This design was run with modified .lib files in place of the original ASAP7 PDK's. Gate delays, capacitances and power were changed (see the excerpt below), so these are not the results of the original ASAP7. The PDK's .lef, .gds and wire RC files are unchanged.

==> config.mk <==
export PLATFORM = asap7
export DESIGN_NAME = spi_flash_init_master
export DESIGN_NICKNAME = d
export VERILOG_FILES = /design/src/rtl/spi_flash_init_master.sv
export SDC_FILE = /design/constraint.sdc
export NUM_CORES = 1
export LEC_CHECK = 0
export BUFFER_PORTS_ARGS = -buffer_cell BUFx2_ASAP7_75t_R
export CORE_ASPECT_RATIO = 1.75
export CORE_MARGIN = 2
export CORE_UTILIZATION = 50
export CORNER = TC
export CTS_CLUSTER_SIZE = 10
export DETAILED_ROUTE_END_ITERATION = 8
export PLACE_DENSITY_LB_ADDON = 0.25
export SLEW_MARGIN = 10
export SYNTH_ARGS = -nofsm -noshare
export SYNTH_HDL_FRONTEND = slang
export SYNTH_SLANG_ARGS = --single-unit
export TC_NLDM_LIB_FILES = /design/modified/asap7sc7p5t_AO_RVT_TT_nldm_211120.lib /design/modified/asap7sc7p5t_INVBUF_RVT_TT_nldm_220122.lib /design/modified/asap7sc7p5t_OA_RVT_TT_nldm_211120.lib /design/modified/asap7sc7p5t_SIMPLE_RVT_TT_nldm_211120.lib /design/modified/asap7sc7p5t_SEQ_RVT_TT_nldm_220123.lib
==> constraint.sdc <==
# times in ps, capacitances in fF
create_clock -name ACLK -period 440 [get_ports ACLK]
set_input_delay 44 -clock ACLK [delete_from_list [all_inputs] [get_ports ACLK]]
set_output_delay 44 -clock ACLK [all_outputs]
set_load 3 [all_outputs]
==> src/rtl/spi_flash_init_master.sv <==
// rtl/spi_flash_init_master.sv - boot-time SPI master that switches the program flash into quad mode
module spi_flash_init_master #(
    parameter int unsigned CLK_DIV  = 2,
    parameter logic [15:0] SR_VALUE = 16'h0002,
    parameter int unsigned CS_GAP   = 4,
    parameter int unsigned MAX_POLL = 1024
) (
    input  logic       ACLK,
    input  logic       ARESET,
    input  logic       start,
    output logic       busy,
    output logic       done,
    output logic       error,
    output logic [7:0] status,
    output logic       spi_sclk,
    output logic       spi_cs_n,
    output logic       spi_io0,
    input  logic       spi_io1,
    output logic       spi_io2,
    output logic       spi_io3
);

    localparam int DW = (CLK_DIV > 1) ? $clog2(CLK_DIV) : 1;
    localparam int GW = (CS_GAP > 1) ? $clog2(CS_GAP) : 1;
    localparam int PW = $clog2(MAX_POLL + 1);
    localparam logic [DW-1:0] DIV_LAST = DW'(CLK_DIV - 1);
    localparam logic [GW-1:0] GAP_LAST = GW'(CS_GAP - 1);
    localparam logic [PW-1:0] POLL_MAX = PW'(MAX_POLL);

    typedef enum logic [2:0] {
        S_IDLE, S_GAP, S_WREN, S_WRSR, S_RDSR, S_FIN, S_ERR
    } state_t;

    state_t        state_q, state_d, nxt_q, nxt_d;
    logic          busy_q, busy_d, done_q, done_d, error_q, error_d;
    logic [7:0]    status_q, status_d;
    logic          sclk_q, sclk_d, cs_n_q, cs_n_d, io0_q, io0_d;
    logic [23:0]   sh_q, sh_d;
    logic [6:0]    rx_q, rx_d;
    logic [DW-1:0] div_q, div_d;
    logic [4:0]    bit_q, bit_d;
    logic [GW-1:0] gap_q, gap_d;
    logic [PW-1:0] poll_q, poll_d;

    logic [23:0]   load_word;
    logic [4:0]    bit_last;
    logic [7:0]    rd_byte;
    logic [PW-1:0] poll_inc;

    assign busy     = busy_q;
    assign done     = done_q;
    assign error    = error_q;
    assign status   = status_q;
    assign spi_sclk = sclk_q;
    assign spi_cs_n = cs_n_q;
    assign spi_io0  = io0_q;
    assign spi_io2  = 1'b1;
    assign spi_io3  = 1'b1;

    // Shift word for the frame about to be launched and bit count of the frame in flight
    always_comb begin
        load_word = {8'h06, 16'h0000};
        bit_last  = 5'd15;
        case (nxt_q)
            S_WRSR:  load_word = {8'h01, SR_VALUE};
            S_RDSR:  load_word = {8'h05, 16'h0000};
            default: load_word = {8'h06, 16'h0000};
        endcase
        case (state_q)
            S_WREN:  bit_last = 5'd7;
            S_WRSR:  bit_last = 5'd23;
            default: bit_last = 5'd15;
        endcase
    end

    // Sequence control: launches frames, paces SCLK, shifts io0/io1 and judges the status byte
    always_comb begin
        state_d  = state_q;
        nxt_d    = nxt_q;
        busy_d   = busy_q;
        done_d   = done_q;
        error_d  = error_q;
        status_d = status_q;
        sclk_d   = sclk_q;
        cs_n_d   = cs_n_q;
        io0_d    = io0_q;
        sh_d     = sh_q;
        rx_d     = rx_q;
        div_d    = div_q;
        bit_d    = bit_q;
        gap_d    = gap_q;
        poll_d   = poll_q;
        rd_byte  = {rx_q, spi_io1};
        poll_inc = poll_q + 1'b1;
        case (state_q)
            S_IDLE: begin
                if (start) begin
                    busy_d  = 1'b1;
                    done_d  = 1'b0;
                    error_d = 1'b0;
                    poll_d  = '0;
                    gap_d   = GAP_LAST;  // launch WREN on the very next edge
                    nxt_d   = S_WREN;
                    state_d = S_GAP;
                end
            end
            S_GAP: begin
                if (gap_q == GAP_LAST) begin
                    cs_n_d  = 1'b0;
                    sclk_d  = 1'b0;
                    io0_d   = load_word[23];
                    sh_d    = {load_word[22:0], 1'b0};
                    div_d   = '0;
                    bit_d   = '0;
                    state_d = nxt_q;
                end else begin
                    gap_d = gap_q + 1'b1;
                end
            end
            S_WREN, S_WRSR, S_RDSR: begin
                if (div_q != DIV_LAST) begin
                    div_d = div_q + 1'b1;
                end else begin
                    div_d = '0;
                    if (!sclk_q) begin
                        sclk_d = 1'b1;
                    end else begin
                        sclk_d = 1'b0;
                        if (state_q == S_RDSR && bit_q[3]) begin
                            rx_d = {rx_q[5:0], spi_io1};
                        end
                        if (bit_q != bit_last) begin
                            bit_d = bit_q + 1'b1;
                            io0_d = sh_q[23];
                            sh_d  = {sh_q[22:0], 1'b0};
                        end else begin
                            cs_n_d = 1'b1;
                            io0_d  = 1'b0;
                            gap_d  = '0;
                            case (state_q)
                                S_WREN: begin
                                    nxt_d   = S_WRSR;
                                    state_d = S_GAP;
                                end
                                S_WRSR: begin
                                    nxt_d   = S_RDSR;
                                    state_d = S_GAP;
                                end
                                default: begin
                                    status_d = rd_byte;
                                    if (!rd_byte[0]) begin
                                        state_d = S_FIN;
                                    end else begin
                                        poll_d = poll_inc;
                                        if (poll_inc == POLL_MAX) begin
                                            state_d = S_ERR;
                                        end else begin
                                            nxt_d   = S_RDSR;
                                            state_d = S_GAP;
                                        end
                                    end
                                end
                            endcase
                        end
                    end
                end
            end
            S_FIN: begin
                done_d  = 1'b1;
                busy_d  = 1'b0;
                state_d = S_IDLE;
            end
            S_ERR: begin
                error_d = 1'b1;
                busy_d  = 1'b0;
                state_d = S_IDLE;
            end
            default: state_d = S_IDLE;
        endcase
    end

    // State and output registers; reset forces the pins idle even mid-frame
    always_ff @(posedge ACLK) begin
        if (ARESET) begin
            state_q  <= S_IDLE;
            nxt_q    <= S_WREN;
            busy_q   <= 1'b0;
            done_q   <= 1'b0;
            error_q  <= 1'b0;
            status_q <= 8'h00;
            sclk_q   <= 1'b0;
            cs_n_q   <= 1'b1;
            io0_q    <= 1'b0;
            sh_q     <= '0;
            rx_q     <= '0;
            div_q    <= '0;
            bit_q    <= '0;
            gap_q    <= '0;
            poll_q   <= '0;
        end else begin
            state_q  <= state_d;
            nxt_q    <= nxt_d;
            busy_q   <= busy_d;
            done_q   <= done_d;
            error_q  <= error_d;
            status_q <= status_d;
            sclk_q   <= sclk_d;
            cs_n_q   <= cs_n_d;
            io0_q    <= io0_d;
            sh_q     <= sh_d;
            rx_q     <= rx_d;
            div_q    <= div_d;
            bit_q    <= bit_d;
            gap_q    <= gap_d;
            poll_q   <= poll_d;
        end
    end

endmodule
==> asap7_excerpts/config.mk <==
# Excerpt of asap7/config.mk
# The design's config.mk overrides what is set with ?=.
export DONT_USE_CELLS          = *x1p*_ASAP7* *xp*_ASAP7*
export DONT_USE_CELLS          += SDF* ICG*
export PLACE_DENSITY ?= 0.60
export MIN_ROUTING_LAYER       ?= M2
export MIN_CLK_ROUTING_LAYER   ?= M4
export MAX_ROUTING_LAYER       ?= M7
==> asap7_excerpts/tech.lef <==
# Excerpt of asap7/lef/asap7_tech_1x_201209.lef
LAYER M2
  TYPE ROUTING ;
  DIRECTION HORIZONTAL ;
  WIDTH 0.018 ;
  PITCH 0.045 0.036 ;
END M2
LAYER M3
  TYPE ROUTING ;
  DIRECTION VERTICAL ;
  PITCH 0.036 ;
  WIDTH 0.018 ;
END M3
LAYER M4
  TYPE ROUTING ;
  DIRECTION HORIZONTAL ;
  PITCH 0.048 ;
  WIDTH 0.024 ;
END M4
LAYER M5
  TYPE ROUTING ;
  DIRECTION VERTICAL ;
  PITCH 0.048 ;
  WIDTH 0.024 ;
END M5
LAYER M6
  TYPE ROUTING ;
  DIRECTION HORIZONTAL ;
  PITCH 0.064 ;
  WIDTH 0.032 ;
END M6
LAYER M7
  TYPE ROUTING ;
  DIRECTION VERTICAL ;
  PITCH 0.064 ;
  WIDTH 0.032 ;
  TYPE ROUTING ;
  DIRECTION VERTICAL ;
END M7
# Excerpt of asap7/lef/asap7sc7p5t_28_R_1x_220121a.lef
SITE asap7sc7p5t
  CLASS CORE ;
  SIZE 0.054 BY 0.270 ;
END asap7sc7p5t
==> asap7_excerpts/setRC.tcl <==
# Excerpt of asap7/setRC.tcl
# kohm/um and fF/um, for estimates until the routed wires are extracted.
set_layer_rc -layer M2 -resistance 4.62311E-02 -capacitance 1.84542E-01
set_layer_rc -layer M3 -resistance 3.63251E-02 -capacitance 1.53955E-01
set_layer_rc -layer M4 -resistance 2.03083E-02 -capacitance 1.89434E-01
set_layer_rc -layer M5 -resistance 1.93005E-02 -capacitance 1.71593E-01
set_layer_rc -layer M6 -resistance 1.18619E-02 -capacitance 1.76146E-01
set_layer_rc -layer M7 -resistance 1.25311E-02 -capacitance 1.47030E-01
set_wire_rc -signal -resistance 3.23151E-02 -capacitance 1.73323E-01
set_wire_rc -clock -resistance 5.13971E-02 -capacitance 1.44549E-01
==> asap7_excerpts/modified/cells.lib <==
/* modified .lib: these are not the original PDK's values */
/* Excerpt of the modified library that the flow read. It holds, for a selection of cell families,
   the type with the most instances after synthesis of the first run. Some cells of the worst setup
   path after synthesis of the first run are included. Delay tables are given for some arcs of that
   path, cut to the rows and columns near its slews and loads. The other tables are samples, cut to
   their first index points. All files have the units and conditions of the first. Everything else
   is left out. */
/* /design/modified/asap7sc7p5t_AO_RVT_TT_nldm_211120.lib (modified) */
library (asap7sc7p5t_AO_RVT_TT_nldm_211120) {
  delay_model : table_lookup;
  capacitive_load_unit (1,ff);
  leakage_power_unit : "1pW";
  time_unit : "1ps";
  voltage_unit : "1V";
  nom_voltage : 0.7;
  lu_table_template (delay_template_7x7_x1) {
    variable_1 : input_net_transition;
    variable_2 : total_output_net_capacitance;
  }
  power_lut_template (power_template_7x7_x1) {
    variable_1 : input_transition_time;
    variable_2 : total_output_net_capacitance;
  }
  cell (AO21x1_ASAP7_75t_R) {
    area : 0.08748;
    leakage_power () {
      value : 272.999;
    }
    pin (Y) {
      direction : output;
      function : "(A1 * A2) + (B)";
      timing () {
        related_pin : "A2";
        timing_sense : positive_unate;
        timing_type : combinational;
        cell_rise (delay_template_7x7_x1) {
          index_1 ("40, 80");
          index_2 ("0.72, 1.44, 2.88");
          values ( \
            "45.169, 51.1999, 62.2745", \
            "55.11, 61.2282, 72.2068" \
          );
        }
      }
      internal_power () {
        related_pin : "B";
        when : "(!A1 * !A2)";
        rise_power (power_template_7x7_x1) {
          index_1 ("5, 10, 20");
          index_2 ("0.72, 1.44");
          values ( \
            "0.131394, 0.136664", \
            "0.125986, 0.130958", \
            "0.120687, 0.124878" \
          );
        }
      }
    }
    pin (A1) {
      direction : input;
      capacitance : 0.378097;
    }
    pin (A2) {
      direction : input;
      capacitance : 0.387614;
    }
    pin (B) {
      direction : input;
      capacitance : 0.388101;
    }
  }
}
/* /design/modified/asap7sc7p5t_INVBUF_RVT_TT_nldm_220122.lib (modified) */
library (asap7sc7p5t_INVBUF_RVT_TT_nldm_211120) {
  lu_table_template (delay_template_7x7_x1) {
    variable_1 : input_net_transition;
    variable_2 : total_output_net_capacitance;
  }
  power_lut_template (power_template_7x7_x1) {
    variable_1 : input_transition_time;
    variable_2 : total_output_net_capacitance;
  }
  cell (BUFx2_ASAP7_75t_R) {
    area : 0.0729;
    leakage_power () {
      value : 290.587;
    }
    pin (Y) {
      direction : output;
      function : "A";
      internal_power () {
        related_pin : "A";
        rise_power (power_template_7x7_x1) {
          index_1 ("5, 10, 20");
          index_2 ("1.44, 2.88");
          values ( \
            "0.139034, 0.145683", \
            "0.136118, 0.142215", \
            "0.130049, 0.133941" \
          );
        }
      }
    }
    pin (A) {
      direction : input;
      capacitance : 0.470166;
    }
  }
  cell (BUFx6f_ASAP7_75t_R) {
    area : 0.1458;
    pin (Y) {
      direction : output;
      function : "A";
      timing () {
        related_pin : "A";
        timing_sense : positive_unate;
        timing_type : combinational;
        cell_fall (delay_template_7x7_x1) {
          index_1 ("10, 20, 40, 80");
          index_2 ("2.88, 5.76");
          values ( \
            "16.8015, 18.9394", \
            "20.1974, 22.305", \
            "25.91, 28.1222", \
            "33.7996, 36.2076" \
          );
        }
      }
    }
    pin (A) {
      direction : input;
      capacitance : 1.05853;
    }
  }
  cell (INVx1_ASAP7_75t_R) {
    area : 0.04374;
    leakage_power () {
      value : 109.48;
    }
    pin (Y) {
      direction : output;
      function : "!A";
      timing () {
        related_pin : "A";
        timing_sense : negative_unate;
        timing_type : combinational;
        cell_rise (delay_template_7x7_x1) {
          index_1 ("5, 10, 20");
          index_2 ("0.72, 1.44, 2.88");
          values ( \
            "12.4329, 17.7142, 28.0359", \
            "15.6588, 20.9086, 31.1632", \
            "20.8678, 27.4835, 38.0963" \
          );
        }
      }
    }
    pin (A) {
      direction : input;
      capacitance : 0.440149;
    }
  }
}
/* /design/modified/asap7sc7p5t_OA_RVT_TT_nldm_211120.lib (modified) */
library (asap7sc7p5t_OA_RVT_TT_nldm_211120) {
  lu_table_template (delay_template_7x7_x1) {
    variable_1 : input_net_transition;
    variable_2 : total_output_net_capacitance;
  }
  cell (OA211x2_ASAP7_75t_R) {
    area : 0.11664;
    leakage_power () {
      value : 190.135;
    }
    pin (Y) {
      direction : output;
      function : "(A1 * B * C) + (A2 * B * C)";
      timing () {
        related_pin : "A1";
        timing_sense : positive_unate;
        timing_type : combinational;
        cell_rise (delay_template_7x7_x1) {
          index_1 ("5, 10");
          index_2 ("1.44, 2.88, 5.76");
          values ( \
            "27.0912, 31.4026, 38.601", \
            "28.5422, 32.859, 40.0488" \
          );
        }
      }
    }
    pin (A1) {
      direction : input;
      capacitance : 0.405116;
    }
    pin (A2) {
      direction : input;
      capacitance : 0.429034;
    }
    pin (B) {
      direction : input;
      capacitance : 0.326864;
    }
    pin (C) {
      direction : input;
      capacitance : 0.335697;
    }
  }
}
/* /design/modified/asap7sc7p5t_SIMPLE_RVT_TT_nldm_211120.lib (modified) */
library (asap7sc7p5t_SIMPLE_RVT_TT_nldm_211120) {
  lu_table_template (delay_template_7x7_x1) {
    variable_1 : input_net_transition;
    variable_2 : total_output_net_capacitance;
  }
  cell (AND4x1_ASAP7_75t_R) {
    area : 0.10206;
    leakage_power () {
      value : 147.404;
    }
    pin (Y) {
      direction : output;
      function : "(A * B * C * D)";
      timing () {
        related_pin : "A";
        timing_sense : positive_unate;
        timing_type : combinational;
        cell_rise (delay_template_7x7_x1) {
          index_1 ("5, 10");
          index_2 ("0.72, 1.44");
          values ( \
            "47.285, 54.6913", \
            "49.3116, 56.7813" \
          );
        }
      }
    }
    pin (A) {
      direction : input;
      capacitance : 0.541104;
    }
    pin (B) {
      direction : input;
      capacitance : 0.502794;
    }
    pin (C) {
      direction : input;
      capacitance : 0.499867;
    }
    pin (D) {
      direction : input;
      capacitance : 0.516679;
    }
  }
  cell (NAND2x1_ASAP7_75t_R) {
    area : 0.08748;
    leakage_power () {
      value : 145.977;
    }
    pin (Y) {
      direction : output;
      function : "(!A) + (!B)";
    }
    pin (A) {
      direction : input;
      capacitance : 0.861459;
    }
    pin (B) {
      direction : input;
      capacitance : 0.861588;
    }
  }
  cell (NAND3x1_ASAP7_75t_R) {
    area : 0.16038;
    pin (Y) {
      direction : output;
      function : "(!A) + (!B) + (!C)";
      timing () {
        related_pin : "C";
        timing_sense : negative_unate;
        timing_type : combinational;
        cell_rise (delay_template_7x7_x1) {
          index_1 ("20, 40, 80");
          index_2 ("0.72, 1.44");
          values ( \
            "28.5376, 32.8268", \
            "38.6041, 43.6569", \
            "53.3583, 60.2214" \
          );
        }
      }
    }
    pin (A) {
      direction : input;
      capacitance : 1.12541;
    }
    pin (B) {
      direction : input;
      capacitance : 1.09649;
    }
    pin (C) {
      direction : input;
      capacitance : 1.05096;
    }
  }
  cell (NOR2x1_ASAP7_75t_R) {
    area : 0.08748;
    leakage_power () {
      value : 146.072;
    }
    pin (Y) {
      direction : output;
      function : "(!A * !B)";
      timing () {
        related_pin : "A";
        timing_sense : negative_unate;
        timing_type : combinational;
        cell_rise (delay_template_7x7_x1) {
          index_1 ("5, 10, 20");
          index_2 ("0.72, 1.44");
          values ( \
            "10.7305, 13.9744", \
            "12.469, 15.7384", \
            "15.2291, 18.8672" \
          );
        }
      }
    }
    pin (A) {
      direction : input;
      capacitance : 1.0314;
    }
    pin (B) {
      direction : input;
      capacitance : 1.0477;
    }
  }
  cell (OR3x1_ASAP7_75t_R) {
    area : 0.08748;
    leakage_power () {
      value : 187.694;
    }
    pin (Y) {
      direction : output;
      function : "(A) + (B) + (C)";
    }
    pin (A) {
      direction : input;
      capacitance : 0.431802;
    }
    pin (B) {
      direction : input;
      capacitance : 0.403735;
    }
    pin (C) {
      direction : input;
      capacitance : 0.403944;
    }
  }
  cell (OR4x1_ASAP7_75t_R) {
    area : 0.10206;
    pin (Y) {
      direction : output;
      function : "(A) + (B) + (C) + (D)";
      timing () {
        related_pin : "A";
        timing_sense : positive_unate;
        timing_type : combinational;
        cell_fall (delay_template_7x7_x1) {
          index_1 ("5, 10");
          index_2 ("0.72, 1.44, 2.88");
          values ( \
            "40.3334, 45.5192, 53.8739", \
            "41.3314, 46.4999, 54.8954" \
          );
        }
      }
    }
    pin (A) {
      direction : input;
      capacitance : 0.435208;
    }
    pin (B) {
      direction : input;
      capacitance : 0.402854;
    }
    pin (C) {
      direction : input;
      capacitance : 0.399877;
    }
    pin (D) {
      direction : input;
      capacitance : 0.414079;
    }
  }
  cell (TIEHIx1_ASAP7_75t_R) {
    area : 0.04374;
    leakage_power () {
      value : 1.37663;
    }
    pin (H) {
      direction : output;
      function : "1";
    }
  }
  cell (XNOR2x2_ASAP7_75t_R) {
    area : 0.16038;
    leakage_power () {
      value : 373.728;
    }
    pin (Y) {
      direction : output;
      function : "(A * B) + (!A * !B)";
      timing () {
        related_pin : "A";
        timing_sense : positive_unate;
        timing_type : combinational;
        when : "B";
        cell_rise (delay_template_7x7_x1) {
          index_1 ("5, 10, 20");
          index_2 ("1.44, 2.88, 5.76");
          values ( \
            "32.3989, 37.8667, 47.2567", \
            "34.1072, 39.5743, 48.9661", \
            "37.4333, 42.8823, 52.2392" \
          );
        }
      }
    }
    pin (A) {
      direction : input;
      capacitance : 0.671132;
    }
    pin (B) {
      direction : input;
      capacitance : 0.64884;
    }
  }
}
/* /design/modified/asap7sc7p5t_SEQ_RVT_TT_nldm_220123.lib (modified) */
library (asap7sc7p5t_SEQ_RVT_TT_nldm_220123) {
  lu_table_template (delay_template_7x7) {
    variable_1 : input_net_transition;
    variable_2 : total_output_net_capacitance;
  }
  power_lut_template (passive_power_template_7x1) {
    variable_1 : input_transition_time;
  }
  cell (DFFHQNx1_ASAP7_75t_R) {
    area : 0.2916;
    leakage_power () {
      value : 317.037;
    }
    pin (QN) {
      direction : output;
      function : "IQN";
      timing () {
        related_pin : "CLK";
        timing_sense : non_unate;
        timing_type : rising_edge;
        cell_fall (delay_template_7x7) {
          index_1 ("5, 10");
          index_2 ("0.72, 1.44");
          values ( \
            "44.4886, 49.6165", \
            "46.1926, 51.3192" \
          );
        }
      }
    }
    pin (CLK) {
      direction : input;
      capacitance : 0.403526;
      internal_power () {
        when : "(!D * !QN)";
        fall_power (passive_power_template_7x1) {
          index_1 ("5, 10, 20");
          values ( \
            "0.4935, 0.490548, 0.485475" \
          );
        }
      }
    }
    pin (D) {
      direction : input;
      capacitance : 0.474999;
    }
    ff (IQN,IQNN) {
      clocked_on : "CLK";
      next_state : "!D";
    }
  }
}
# results with the modified .lib
* Use of the excerpt's cells after synthesis of the first run *
cells by type
  cell type         number  area (µm²)
  DFFHQNx1          68      19.829
  BUFx2             68      4.957
  AO21x1            52      4.549
  INVx1             40      1.750
  NAND2x1           32      2.799
  NOR2x1            31      2.712
  OA211x2           25      2.916
  AND4x1            25      2.552
  OR3x1             25      2.187
  OR4x1             6       0.612
  NAND3x1           1       0.160
  XNOR2x2           1       0.160
  BUFx6f            1       0.146
  TIEHIx1           1       0.044
  other types (15)  79      8.515
  total             455     53.888

* Cell delays on the worst setup path before layout of the first run *
OpenSTA, ideal clock, no wires.

start of the path
  path type = reg-to-reg
  clock arrival at the launching flip-flop = 0.0 ps

arcs
  cell type  arc        edge in and out  input slew (ps)  load (fF)  arc delay (ps)  output arrival (ps)
  DFFHQNx1   CLK to QN  rise to fall     0.0              1.06       45.2            45.2
  BUFx6f     A to Y     fall to fall     21.2             4.60       21.8            67.0
  OR4x1      A to Y     fall to fall     9.6              2.86       54.7            121.7
  OR3x1      C to Y     fall to fall     36.4             3.27       57.4            179.1
  OR4x1      D to Y     fall to fall     36.7             2.87       67.3            246.4
  OR4x1      D to Y     fall to fall     36.6             2.80       66.9            313.3
  NAND3x1    C to Y     fall to rise     36.0             1.42       41.3            354.6
  AO21x1     A2 to Y    rise to rise     43.6             0.55       44.7            399.3
  BUFx3      A to Y     rise to rise     18.9             0.48       17.5            416.8

at the end point
  arrival time = 416.8 ps
  data required time = 427.2 ps
  path slack = 10.4 ps

# results with the modified .lib
==> out/results.ini, run 1 <==
[route]
antenna_left=0
drc=0
wl_m4_um=59
viasPerCell=6.70
routedWlPerCell_um=1.76
wl_m3_um=506
wl_m2_um=359
drt_iter0_markers=131
firstDrtPassIters=3
totalWireLength_um=943
vias=3584

[global_route]
track_usage_pct=5.54
overflow=0
grt_pass1_vias=3304
grt_pass1_wl_um=1550
grt_start_max_net_pins=39

[power_and_ir_drop]
ir_drop_mv=2.91
internal_power_uw=351
p_clk_share_pct=21.2
finalPower_uw=590
swShare_pct=40.6
pwr-share-comb_pct=46.1
p_seq_share_pct=32.7
p_switching_uw=239
p_per_area_nw_per_um2=10400
leakage_uw=0.0888

[timing]
finalHoldViolCount=0
grt_setup_unrepaired=false
fin_worst_skew_ps=3.36
layout_min_cycle_time_ps=421
tightest_slew_ps=131
fmax_mhz=2380
tns_ps=0
setup_viol=0
drv_slew=0
slew_headroom_pct=59.0
timing.final.crit_share_pct=95.7

[floorplanning]
die_h_um=17.7
row_count=50
coreArea_um2=105
start_util_pct=51.3
die_w_um=11.8
ios=20
dieArea_um2=210

[yosys]
synth.distinct_cells=29
yosysSeqAreaShare_pct=36.8
synth_top_cell_by_area=DFFHQNx1
yosysTopAreaCellShare_pct=36.8
syn_inst=455
avgSynthCellArea_um2=0.118
ys_warn_count=1
synthTopCellsByArea=DFFHQNx1, BUFx2, AO21x1, OA211x2, NAND2x1
syn_area_um2=53.9
synth_seq_cells=68

[worst_setup_path]
cp.required_ps=478
path_class=flip-flop to flip-flop
r2r_slack_ps=19
worstPathArrival_ps=459
crit_fanout=5
crit_path_end_kind=flip-flop
cp-start-kind=flip-flop

[cts]
post-cts-setup-buffers=0
clock_latency_ps=58
postCtsHoldBufs=0
cts-resized-gates=0
clk_pin_slew_ps=21
cts_tree=done
root_buffer=BUFx4
htree_levels=3
cts_buffers=9
clockBufferDepth=2
clock-sinks=68

[layout]
utilization_pct=54.1
drive_gt1_share_pct=25.1
antenna_cells=0
syn2layout_area_growth_pct=5.44
nNetsFinal=434

[outcome]
outcome=finished, final reports clean

[worst_hold_path]
hold_class=primary input to flip-flop

[placement]
dpl.hpwl_um=668
port_buffers=17
gp_congestion=0.549

[job]
cap_viol_max_count=0

==> metal layers <==
metal	up-vias	global-route usage (%)	share of wire (%)
M5	0	1.62	1.9
M4	27	1.55	6.3
M3	152	11.5	54
M6	0	0	0
M2	1942	12.1	38
M1	1463	-	-
M7	-	0	0
==> power by group through the flow <==
stage | sequential (uW) | combinational [uW] | clock [uW]
floorplan | 198 | 239 | 0
global placement | 200 | 268 | 0
detailed placement | 200 | 270 | 0
CTS | 193 | 270 | 126
global route | 194 | 284 | 132
finish | 193 | 272 | 125
==> critical path, stage by stage (launching register included) <==
cell and delay (ps):
DFFHQNx1 63, OR4x1 68, OR3x1 48, OR4x1 66, OR4x1 70, AND4x1 51
AOI211x1 34
==> cell families after synthesis <==
logic type | after synthesis | synth area share [%]
flip-flops | 68 | 36.8
buffers and inverters | 116 | 13.7
AND/OR/NAND/NOR | 143 | 24.4
XOR/XNOR | 1 | 0.298
other | 1 | 0.0812
AO/OA/AOI/OAI | 126 | 24.7
==> path summary, 6_finish.rpt <==
kind | startpoint | to | cells past startpoint
worst max-delay path | poll_q[1] | state_q[2] | 6
worst min-delay path | spi_io1 | rx_q[0] | 2
worst min register to register | sh_q[18] | sh_q[18] | 1
worst max register to register | poll_q[1] | state_q[2] | 6
==> sequential cells by signal (all words and copies together) (netlist names), 2 cells and up <==
| signal | cells |
|---|---|
| nxt_q | 3 |
| sh_q | 22 |
| rx_q | 7 |
| bit_q | 5 |
| state_q | 3 |
| poll_q | 11 |
| status | 8 |
| gap_q | 2 |
==> synthesized netlist by cell type, drive strengths merged <==
cell type,count
AND2,6
AND3,9
AND4,25
AND5,1
AO21,52
AO221,3
AO31,1
AO32,1
AOI21,20
AOI211,1
AOI221,1
BUF,74
DFFHQN,68
INV,42
NAND2,32
NAND3,1
NOR2,31
NOR3,1
OA21,15
OA211,25
OAI21,7
OR2,6
OR3,25
OR4,6
TIEHI,1
XNOR2,1
==> cell usage in the layout, fill, tap and decap left out, drive strengths merged <==
cell type / synthesis / routed
XNOR2: 1 / 1
CKINVDC: 0 / 2
OA211: 25 / 25
AO21: 52 / 52
AO31: 1 / 1
AND4: 25 / 25
DFFHQN: 68 / 68
AO32: 1 / 1
OAI21: 7 / 7
AND3: 9 / 9
AOI211: 1 / 1
OR2: 6 / 6
OA21: 15 / 15
AOI221: 1 / 1
NOR2: 31 / 31
AND2: 6 / 6
AO221: 3 / 3
OR3: 25 / 25
BUF: 74 / 48
NAND3: 1 / 1
INV: 42 / 45
NOR3: 1 / 1
AND5: 1 / 1
TIEHI: 1 / 2
NAND2: 32 / 32
AOI21: 20 / 20
OR4: 6 / 6
==> layout make-up <==
| cell class | instances | area [um^2] |
|---|---|---|
| fillers | 581 | 48.2 |
| multi-input cells | 270 | 26.6 |
| flip-flops and latches | 68 | 19.8 |
| repair buffers | 37 | 3.05 |
| well taps | 100 | 2.92 |
| inverters | 42 | 1.87 |
| clock buffers | 11 | 1.56 |
| clock inverters | 5 | 0.904 |
| tie cells | 2 | 0.0875 |
==> stage by stage <==
stage / hold slack [ps] / instances / area [um^2] / setup WS (ps)
6_report: 23.8 / 535 / 56.8 / 19.1
3_3_place_gp: 61.7 / 519 / 54.4 / 24.5
3_5_place_dp: 62.6 / 519 / 54.4 / 21.4
4_1_cts: 21.3 / 535 / 56.8 / 21.7
5_1_grt: 19.6 / 535 / 56.8 / 5.39
2_1_floorplan: 59.5 / 456 / 53.9 / 10.4
Power figures use the tool's default switching activity.
==> inputs of run 2 (changes only) <==
Clock period 440 ps to 490 ps, I/O delays scaled along.
# results with the modified .lib
==> run 2 against run 1 <==
Effect of this change:
- routed wire length up 1.8%
- sequential power fell by 9.8%
- first-iteration DRC count increased by 3.8%
- fmax down 6.8%
- clock power is 21% lower
- worst hold slack gained 5.5 ps
- combinational power decreased by 14%
- total power is 14% lower
- sequential share of layout area increased by 0.93 points
- critical path depth unchanged
- via count is 0.39% higher
- largest power group unchanged
==> out/results.ini, run 2 (synthesis results as in run 1) <==
[job]
cap_viol_max_count=0  ; unchanged

[timing]
tightest_slew_ps=130  ; -0.692 ps
setup_viol=0  ; unchanged
slew_headroom_pct=59.2  ; +0.22 points
timing.final.crit_share_pct=92.1  ; -3.5 points
layout_min_cycle_time_ps=451  ; +30.6 ps
fin_worst_skew_ps=3.63  ; +0.273 ps
grt_setup_unrepaired=false
tns_ps=0  ; unchanged
setup_slack_ps=38.5  ; +19.4 ps
drv_slew=0  ; unchanged
fmax_mhz=2220  ; -6.8%
finalHoldViolCount=0  ; unchanged
hold_slack_ps=29.3  ; +5.52 ps

[worst_hold_path]
hold_class=primary input to flip-flop
hold_end=rx_q[0]
holdCritStartpoint=spi_io1
whs_path_depth=2  ; unchanged

[global_route]
grt_pass1_wl_um=1570  ; +1.4%
overflow=0  ; unchanged
grt_start_max_net_pins=39  ; unchanged
grt_pass1_vias=3314  ; +0.30%
track_usage_pct=5.66  ; +0.12 points

[cts]
post-cts-setup-buffers=0  ; unchanged
clk_pin_slew_ps=20  ; about the same
cts-resized-gates=0  ; unchanged
clock-sinks=68  ; unchanged
htree_levels=3  ; unchanged
clockBufferDepth=2  ; unchanged
clock_latency_ps=58  ; about the same
root_buffer=BUFx4
cts_buffers=9  ; unchanged
postCtsHoldBufs=0  ; unchanged
cts_tree=done

[placement]
gp_congestion=0.527  ; -4.0%
dpl_worst_slack_ps=42.8  ; +21.3 ps
port_buffers=17  ; unchanged
dpl.hpwl_um=675  ; +1.0%

[floorplanning]
dieArea_um2=210  ; unchanged
row_count=50  ; unchanged
die_w_um=11.8  ; unchanged
start_util_pct=51.3  ; unchanged
ios=20  ; unchanged
coreArea_um2=105  ; unchanged
die_h_um=17.7  ; unchanged

[outcome]
outcome=finished, final reports clean

[route]
antenna_left=0  ; unchanged
routedWlPerCell_um=1.82  ; +3.3%
vias=3598  ; +0.39%
drt_iter0_markers=136  ; +3.8%
viasPerCell=6.83  ; +1.9%
totalWireLength_um=960  ; +1.8%
drc=0  ; unchanged
firstDrtPassIters=4  ; +1

[power_and_ir_drop]
p_switching_uw=210  ; -12%
finalPower_uw=507  ; -14%
internal_power_uw=297  ; -15%
pwr-share-comb_pct=46.3  ; +0.2 points
p_per_area_nw_per_um2=9160  ; -12%
p_seq_share_pct=34.3  ; +1.6 points
p_clk_share_pct=19.4  ; -1.8 points
leakage_uw=0.0845  ; -4.9%
ir_drop_mv=2.44  ; -16%
swShare_pct=41.4  ; +0.83 points

[worst_setup_path]
crit_fanout=6  ; +1
worstPathArrival_ps=497  ; +38 ps
rr_worst_depth=6  ; unchanged
r2r_slack_ps=39  ; +19 ps
reg2reg_from=poll_q[2]
cp-start-kind=flip-flop
crit_start=poll_q[2]
crit_path_end_kind=flip-flop
cp.required_ps=536  ; +58 ps
r2r_end=nxt_q[1]
path_class=flip-flop to flip-flop

[layout]
nNetsFinal=426  ; -1.8%
utilization_pct=52.7  ; -1.4 points
antenna_cells=0  ; unchanged
top_register=sh_q
final_common_cell=DFFHQNx1
syn2layout_area_growth_pct=2.71
largest_reg_flops=22  ; unchanged
drive_gt1_share_pct=23.7  ; -1.4 points
mostFrequentLayoutCells=DFFHQNx1, AO21x1, INVx1

-- run 2: changes by cell type in the layout (fill, tap and decap cells not counted), sizes merged --
cell | previous run | this run
BUF | 48 | 39
CKINVDC | 2 | 0
INV | 45 | 48
-- run 2: how the worst max path moves through the flow --
stage	end
after floorplan	nxt_q[1]
after global placement	nxt_q[1]
after detailed placement	nxt_q[1]
after CTS	state_q[2]
after global routing	poll_q[4]
final	nxt_q[1]
-- run 2: power groups by stage --
stage	Clock [uW]	Combinational (uW)	Sequential [uW]
detailed placement	0	233	180
finish	98.6	235	174
global placement	0	231	180
CTS	99.9	233	174
global route	105	247	175
floorplan	0	214	178
-- run 2: area by class of cell --
class	instances	area [um^2]
Tap cell	100	2.92
Clock buffer	10	1.24
Fill cell	566	49.6
Tie cell	2	0.0875
Sequential cell	68	19.8
Multi-Input combinational cell	270	26.6
Inverter	42	1.87
Timing Repair Buffer	29	2.29
Clock inverter	6	0.510
-- run 2: stage by stage --
step | instances | cell area (um^2)
6_report | 527 | 55.3
5_1_grt | 527 | 55.3
4_1_cts | 527 | 55.3
3_5_place_dp | 511 | 53.6
3_3_place_gp | 511 | 53.6
2_1_floorplan | 456 | 53.9
-- run 2: metal layers --
metal	global-route usage, %	share of wire [%]	wire, um	up-vias
M4	1.57	5.7	55	26
M6	0	0	0	0
M1	-	-	-	1447
M5	1.70	2.2	21	0
M3	12.1	55	526	144
M7	0	0	0	-
M2	11.9	37	357	1981
-- run 2: worst max-delay path, stage by stage (launching register included) --
cell      delay (ps)
DFFHQNx1          64
OR4x1             70
OR3x1             62
OR4x1             72
OR4x1             73
NAND3x1           48
AO21x1            47
==> inputs of run 3 (changes only) <==
Settings changed: ABC_AREA from default to 1.
# results with the modified .lib
==> run 3 against run 2 <==
Effect of this change:
- sequential cell count stayed put
- count of clock-buffer cells in the layout did not move
- die area rose by 9.3%
- total power up 24%
- final cell count grew 21%
- area after synthesis rose by 13%
- cell area increased by 18%
- critical path type unchanged
- fmax fell by 2.9%
- core utilization grew 2.4 points
- global-route usage decreased by 0.40 points
==> out/results.ini, run 3 <==
[outcome]
outcome=finished, final reports clean

[cts]
root_buffer=BUFx4
clk_pin_slew_ps=21  ; about the same
cts_buffers=9  ; unchanged
clock_latency_ps=58  ; about the same
cts-resized-gates=0  ; unchanged
clockBufferDepth=2  ; unchanged
postCtsHoldBufs=0  ; unchanged
post-cts-setup-buffers=0  ; unchanged
clock-sinks=68  ; unchanged
cts_tree=done
htree_levels=3  ; unchanged

[yosys]
synthTopCellsByCount=INVx1, DFFHQNx1, NOR2x1
synth_ff_type=DFFHQNx1
syn_inst=524  ; +15%
yosysSeqAreaShare_pct=32.5  ; -4.3 points
ys_warn_count=1  ; unchanged
syn_area_um2=60.9  ; +13%
avgSynthCellArea_um2=0.116  ; -1.8%
async_reset_ff_share_pct=0  ; unchanged
synthTopCellsByArea=DFFHQNx1, OAI21x1, NOR2x1, INVx1, NAND2x1
synth_seq_cells=68  ; unchanged
yosysTopAreaCellShare_pct=32.5  ; -4.3 points
yosysMostFrequentCell=INVx1
synth.distinct_cells=32  ; +10%
synth_top_cell_by_area=DFFHQNx1

[worst_setup_path]
crit_buf_inv=7  ; +7
path_class=flip-flop to flip-flop
cp.required_ps=543  ; +7 ps
crit_start=state_q[1]
slowest_stage=DFFHQNx1
cp-start-kind=flip-flop
path_delay_family=buffers and inverters
timing.critical_path.mode_cell=OAI21x1
crit_fanout=31  ; +25
worstPathArrival_ps=518  ; +21 ps
max_stage_delay_ps=67  ; -6 ps
reg2reg_from=state_q[1]
crit_path_end_kind=flip-flop
path_cells=INVx5 > NAND2x2 > INVx5 > BUFx3 > OAI21x1 > OAI21x1 > INVx2 > OAI21x1 > BUFx3 > NAND2x1 > INVx1 > OAI21x1 > INVx2

[power_and_ir_drop]
p_per_area_nw_per_um2=9640  ; +5.2%
leakage_uw=0.0898  ; +6.4%
ir_drop_mv=2.72  ; +12%

[route]
antenna_left=0  ; unchanged
wl_m3_um=534  ; +1.5%
totalWireLength_um=923  ; -3.9%
wl_m2_um=335  ; -6.2%
vias=3668  ; +1.9%
viasPerCell=5.74  ; -16%
drt_iter0_markers=100  ; -26%
firstDrtPassIters=4  ; unchanged
wl_m4_um=32  ; -42%
drc=0  ; unchanged
routedWlPerCell_um=1.44  ; -21%

[placement]
gp_congestion=0.536  ; +1.7%
dpl.hpwl_um=695  ; +3.0%
place_area_um2=63.0  ; +17%
post-place-cells=623  ; +22%
port_buffers=17  ; unchanged

[layout]
drive_gt1_share_pct=24.6  ; +0.92 points
largest_reg_flops=22  ; unchanged
antenna_cells=0  ; unchanged
design_area_um2=65.2  ; +18%
nNetsFinal=532  ; +25%
mostFrequentLayoutCells=INVx1, DFFHQNx1, NOR2x1
syn2layout_area_growth_pct=7.03
fill_cells=687  ; +21%
top_register=sh_q
utilization_pct=55.2  ; +2.4 points
final_common_cell=INVx1
fin_cells=639  ; +21%

[floorplanning]
dieArea_um2=230  ; +9.3%
start_util_pct=51.5  ; +0.20 points
die_h_um=18.6  ; +4.9%
coreArea_um2=118  ; +13%
die_w_um=12.3  ; +4.2%
ios=20  ; unchanged
row_count=53  ; +6.0%

[timing]
finalHoldViolCount=0  ; unchanged
timing.final.crit_share_pct=94.9  ; +2.8 points
fin_worst_skew_ps=3.39  ; -0.245 ps
grt_setup_unrepaired=false
slew_headroom_pct=64.2  ; +5.0 points
drv_slew=0  ; unchanged
layout_min_cycle_time_ps=465  ; +13.5 ps
setup_viol=0  ; unchanged
tns_ps=0  ; unchanged
fmax_mhz=2150  ; -2.9%
tightest_slew_ps=114  ; -16.0 ps

[global_route]
grt_pass1_wl_um=1590  ; +1.4%
grt_start_max_net_pins=57  ; +46%
track_usage_pct=5.26  ; -0.40 points
grt_pass1_vias=3615  ; +9.1%
overflow=0  ; unchanged

[worst_hold_path]
hold_class=primary input to flip-flop
holdCritStartpoint=spi_io1

[job]
cap_viol_max_count=0  ; unchanged

[run 3: cell types whose count changed after synthesis, moves of 14 or more]
cell | previous run | this run
NAND2x1 | 32 | 46
AO21x1 | 52 | 6
INVx2 | 2 | 25
BUFx2 | 68 | 24
OA211x2 | 25 | 9
OAI21x1 | 7 | 55
NOR3x1 | 1 | 21
OA21x2 | 15 | 29
AND4x1 | 25 | 1
NOR2x1 | 31 | 61
INVx1 | 40 | 110
[run 3: cells by family (layout without fill, tap and decap cells)]
group / Yosys count / after routing / synth area share, %
xor gates and xnor gates: 4 / 4 / 1.05
AOI/OAI and AO/OA: 120 / 120 / 23.8
buffers and inverters: 174 / 182 / 16.3
DFF: 68 / 68 / 32.5
other: 1 / 2 / 0.0718
and+or+nand+nor: 157 / 157 / 26.3
[run 3: final cells by class]
class / count / area [um^2] / area share [%]
Sequential cell: 68 / 19.8 / 30.4
Clock inverter: 6 / 1.01 / 1.54
Inverter: 140 / 6.75 / 10.4
Clock buffer: 10 / 1.24 / 1.90
Multi-Input combinational cell: 281 / 31.1 / 47.7
Timing Repair Buffer: 26 / 2.08 / 3.20
Tap cell: 106 / 3.09 / 4.74
Tie cell: 2 / 0.0875 / 0.134
[run 3: path summary, 6_finish.rpt]
kind         cells after the start        end  slack, ps
min                              2  status[0]         20
min reg2reg                      1    spi_io0         50
max                             13   sh_q[20]         25
max reg2reg                     13   sh_q[20]         25
[run 3: through the flow]
step | total power [uW] | setup slack (ps) | hold WS [ps]
final | 629 | 25.1 | 20.3
after global routing | 656 | 7.18 | 16.4
after CTS | 633 | 31.5 | 19.1
after detailed placement | 534 | 33.4 | 50.2
after global placement | 531 | 44.0 | 49.5
after floorplan | 521 | 117 | 47.3
[run 3: routing by layer]
metal | global-route usage, % | vias to the layer above | share of wire [%]
M2 | 9.85 | 1975 | 36
M1 | - | 1592 | -
M4 | 1.50 | 31 | 3.5
M7 | 0 | - | 0
M6 | 0 | 0 | 0
M5 | 1.49 | 0 | 2.3
M3 | 12.3 | 70 | 58
[run 3: power by group]
part / switching [uW] / internal, uW
clock: 58.9 / 42.8
sequential: 17.5 / 174
combinational: 233 / 102
total: 309 / 319
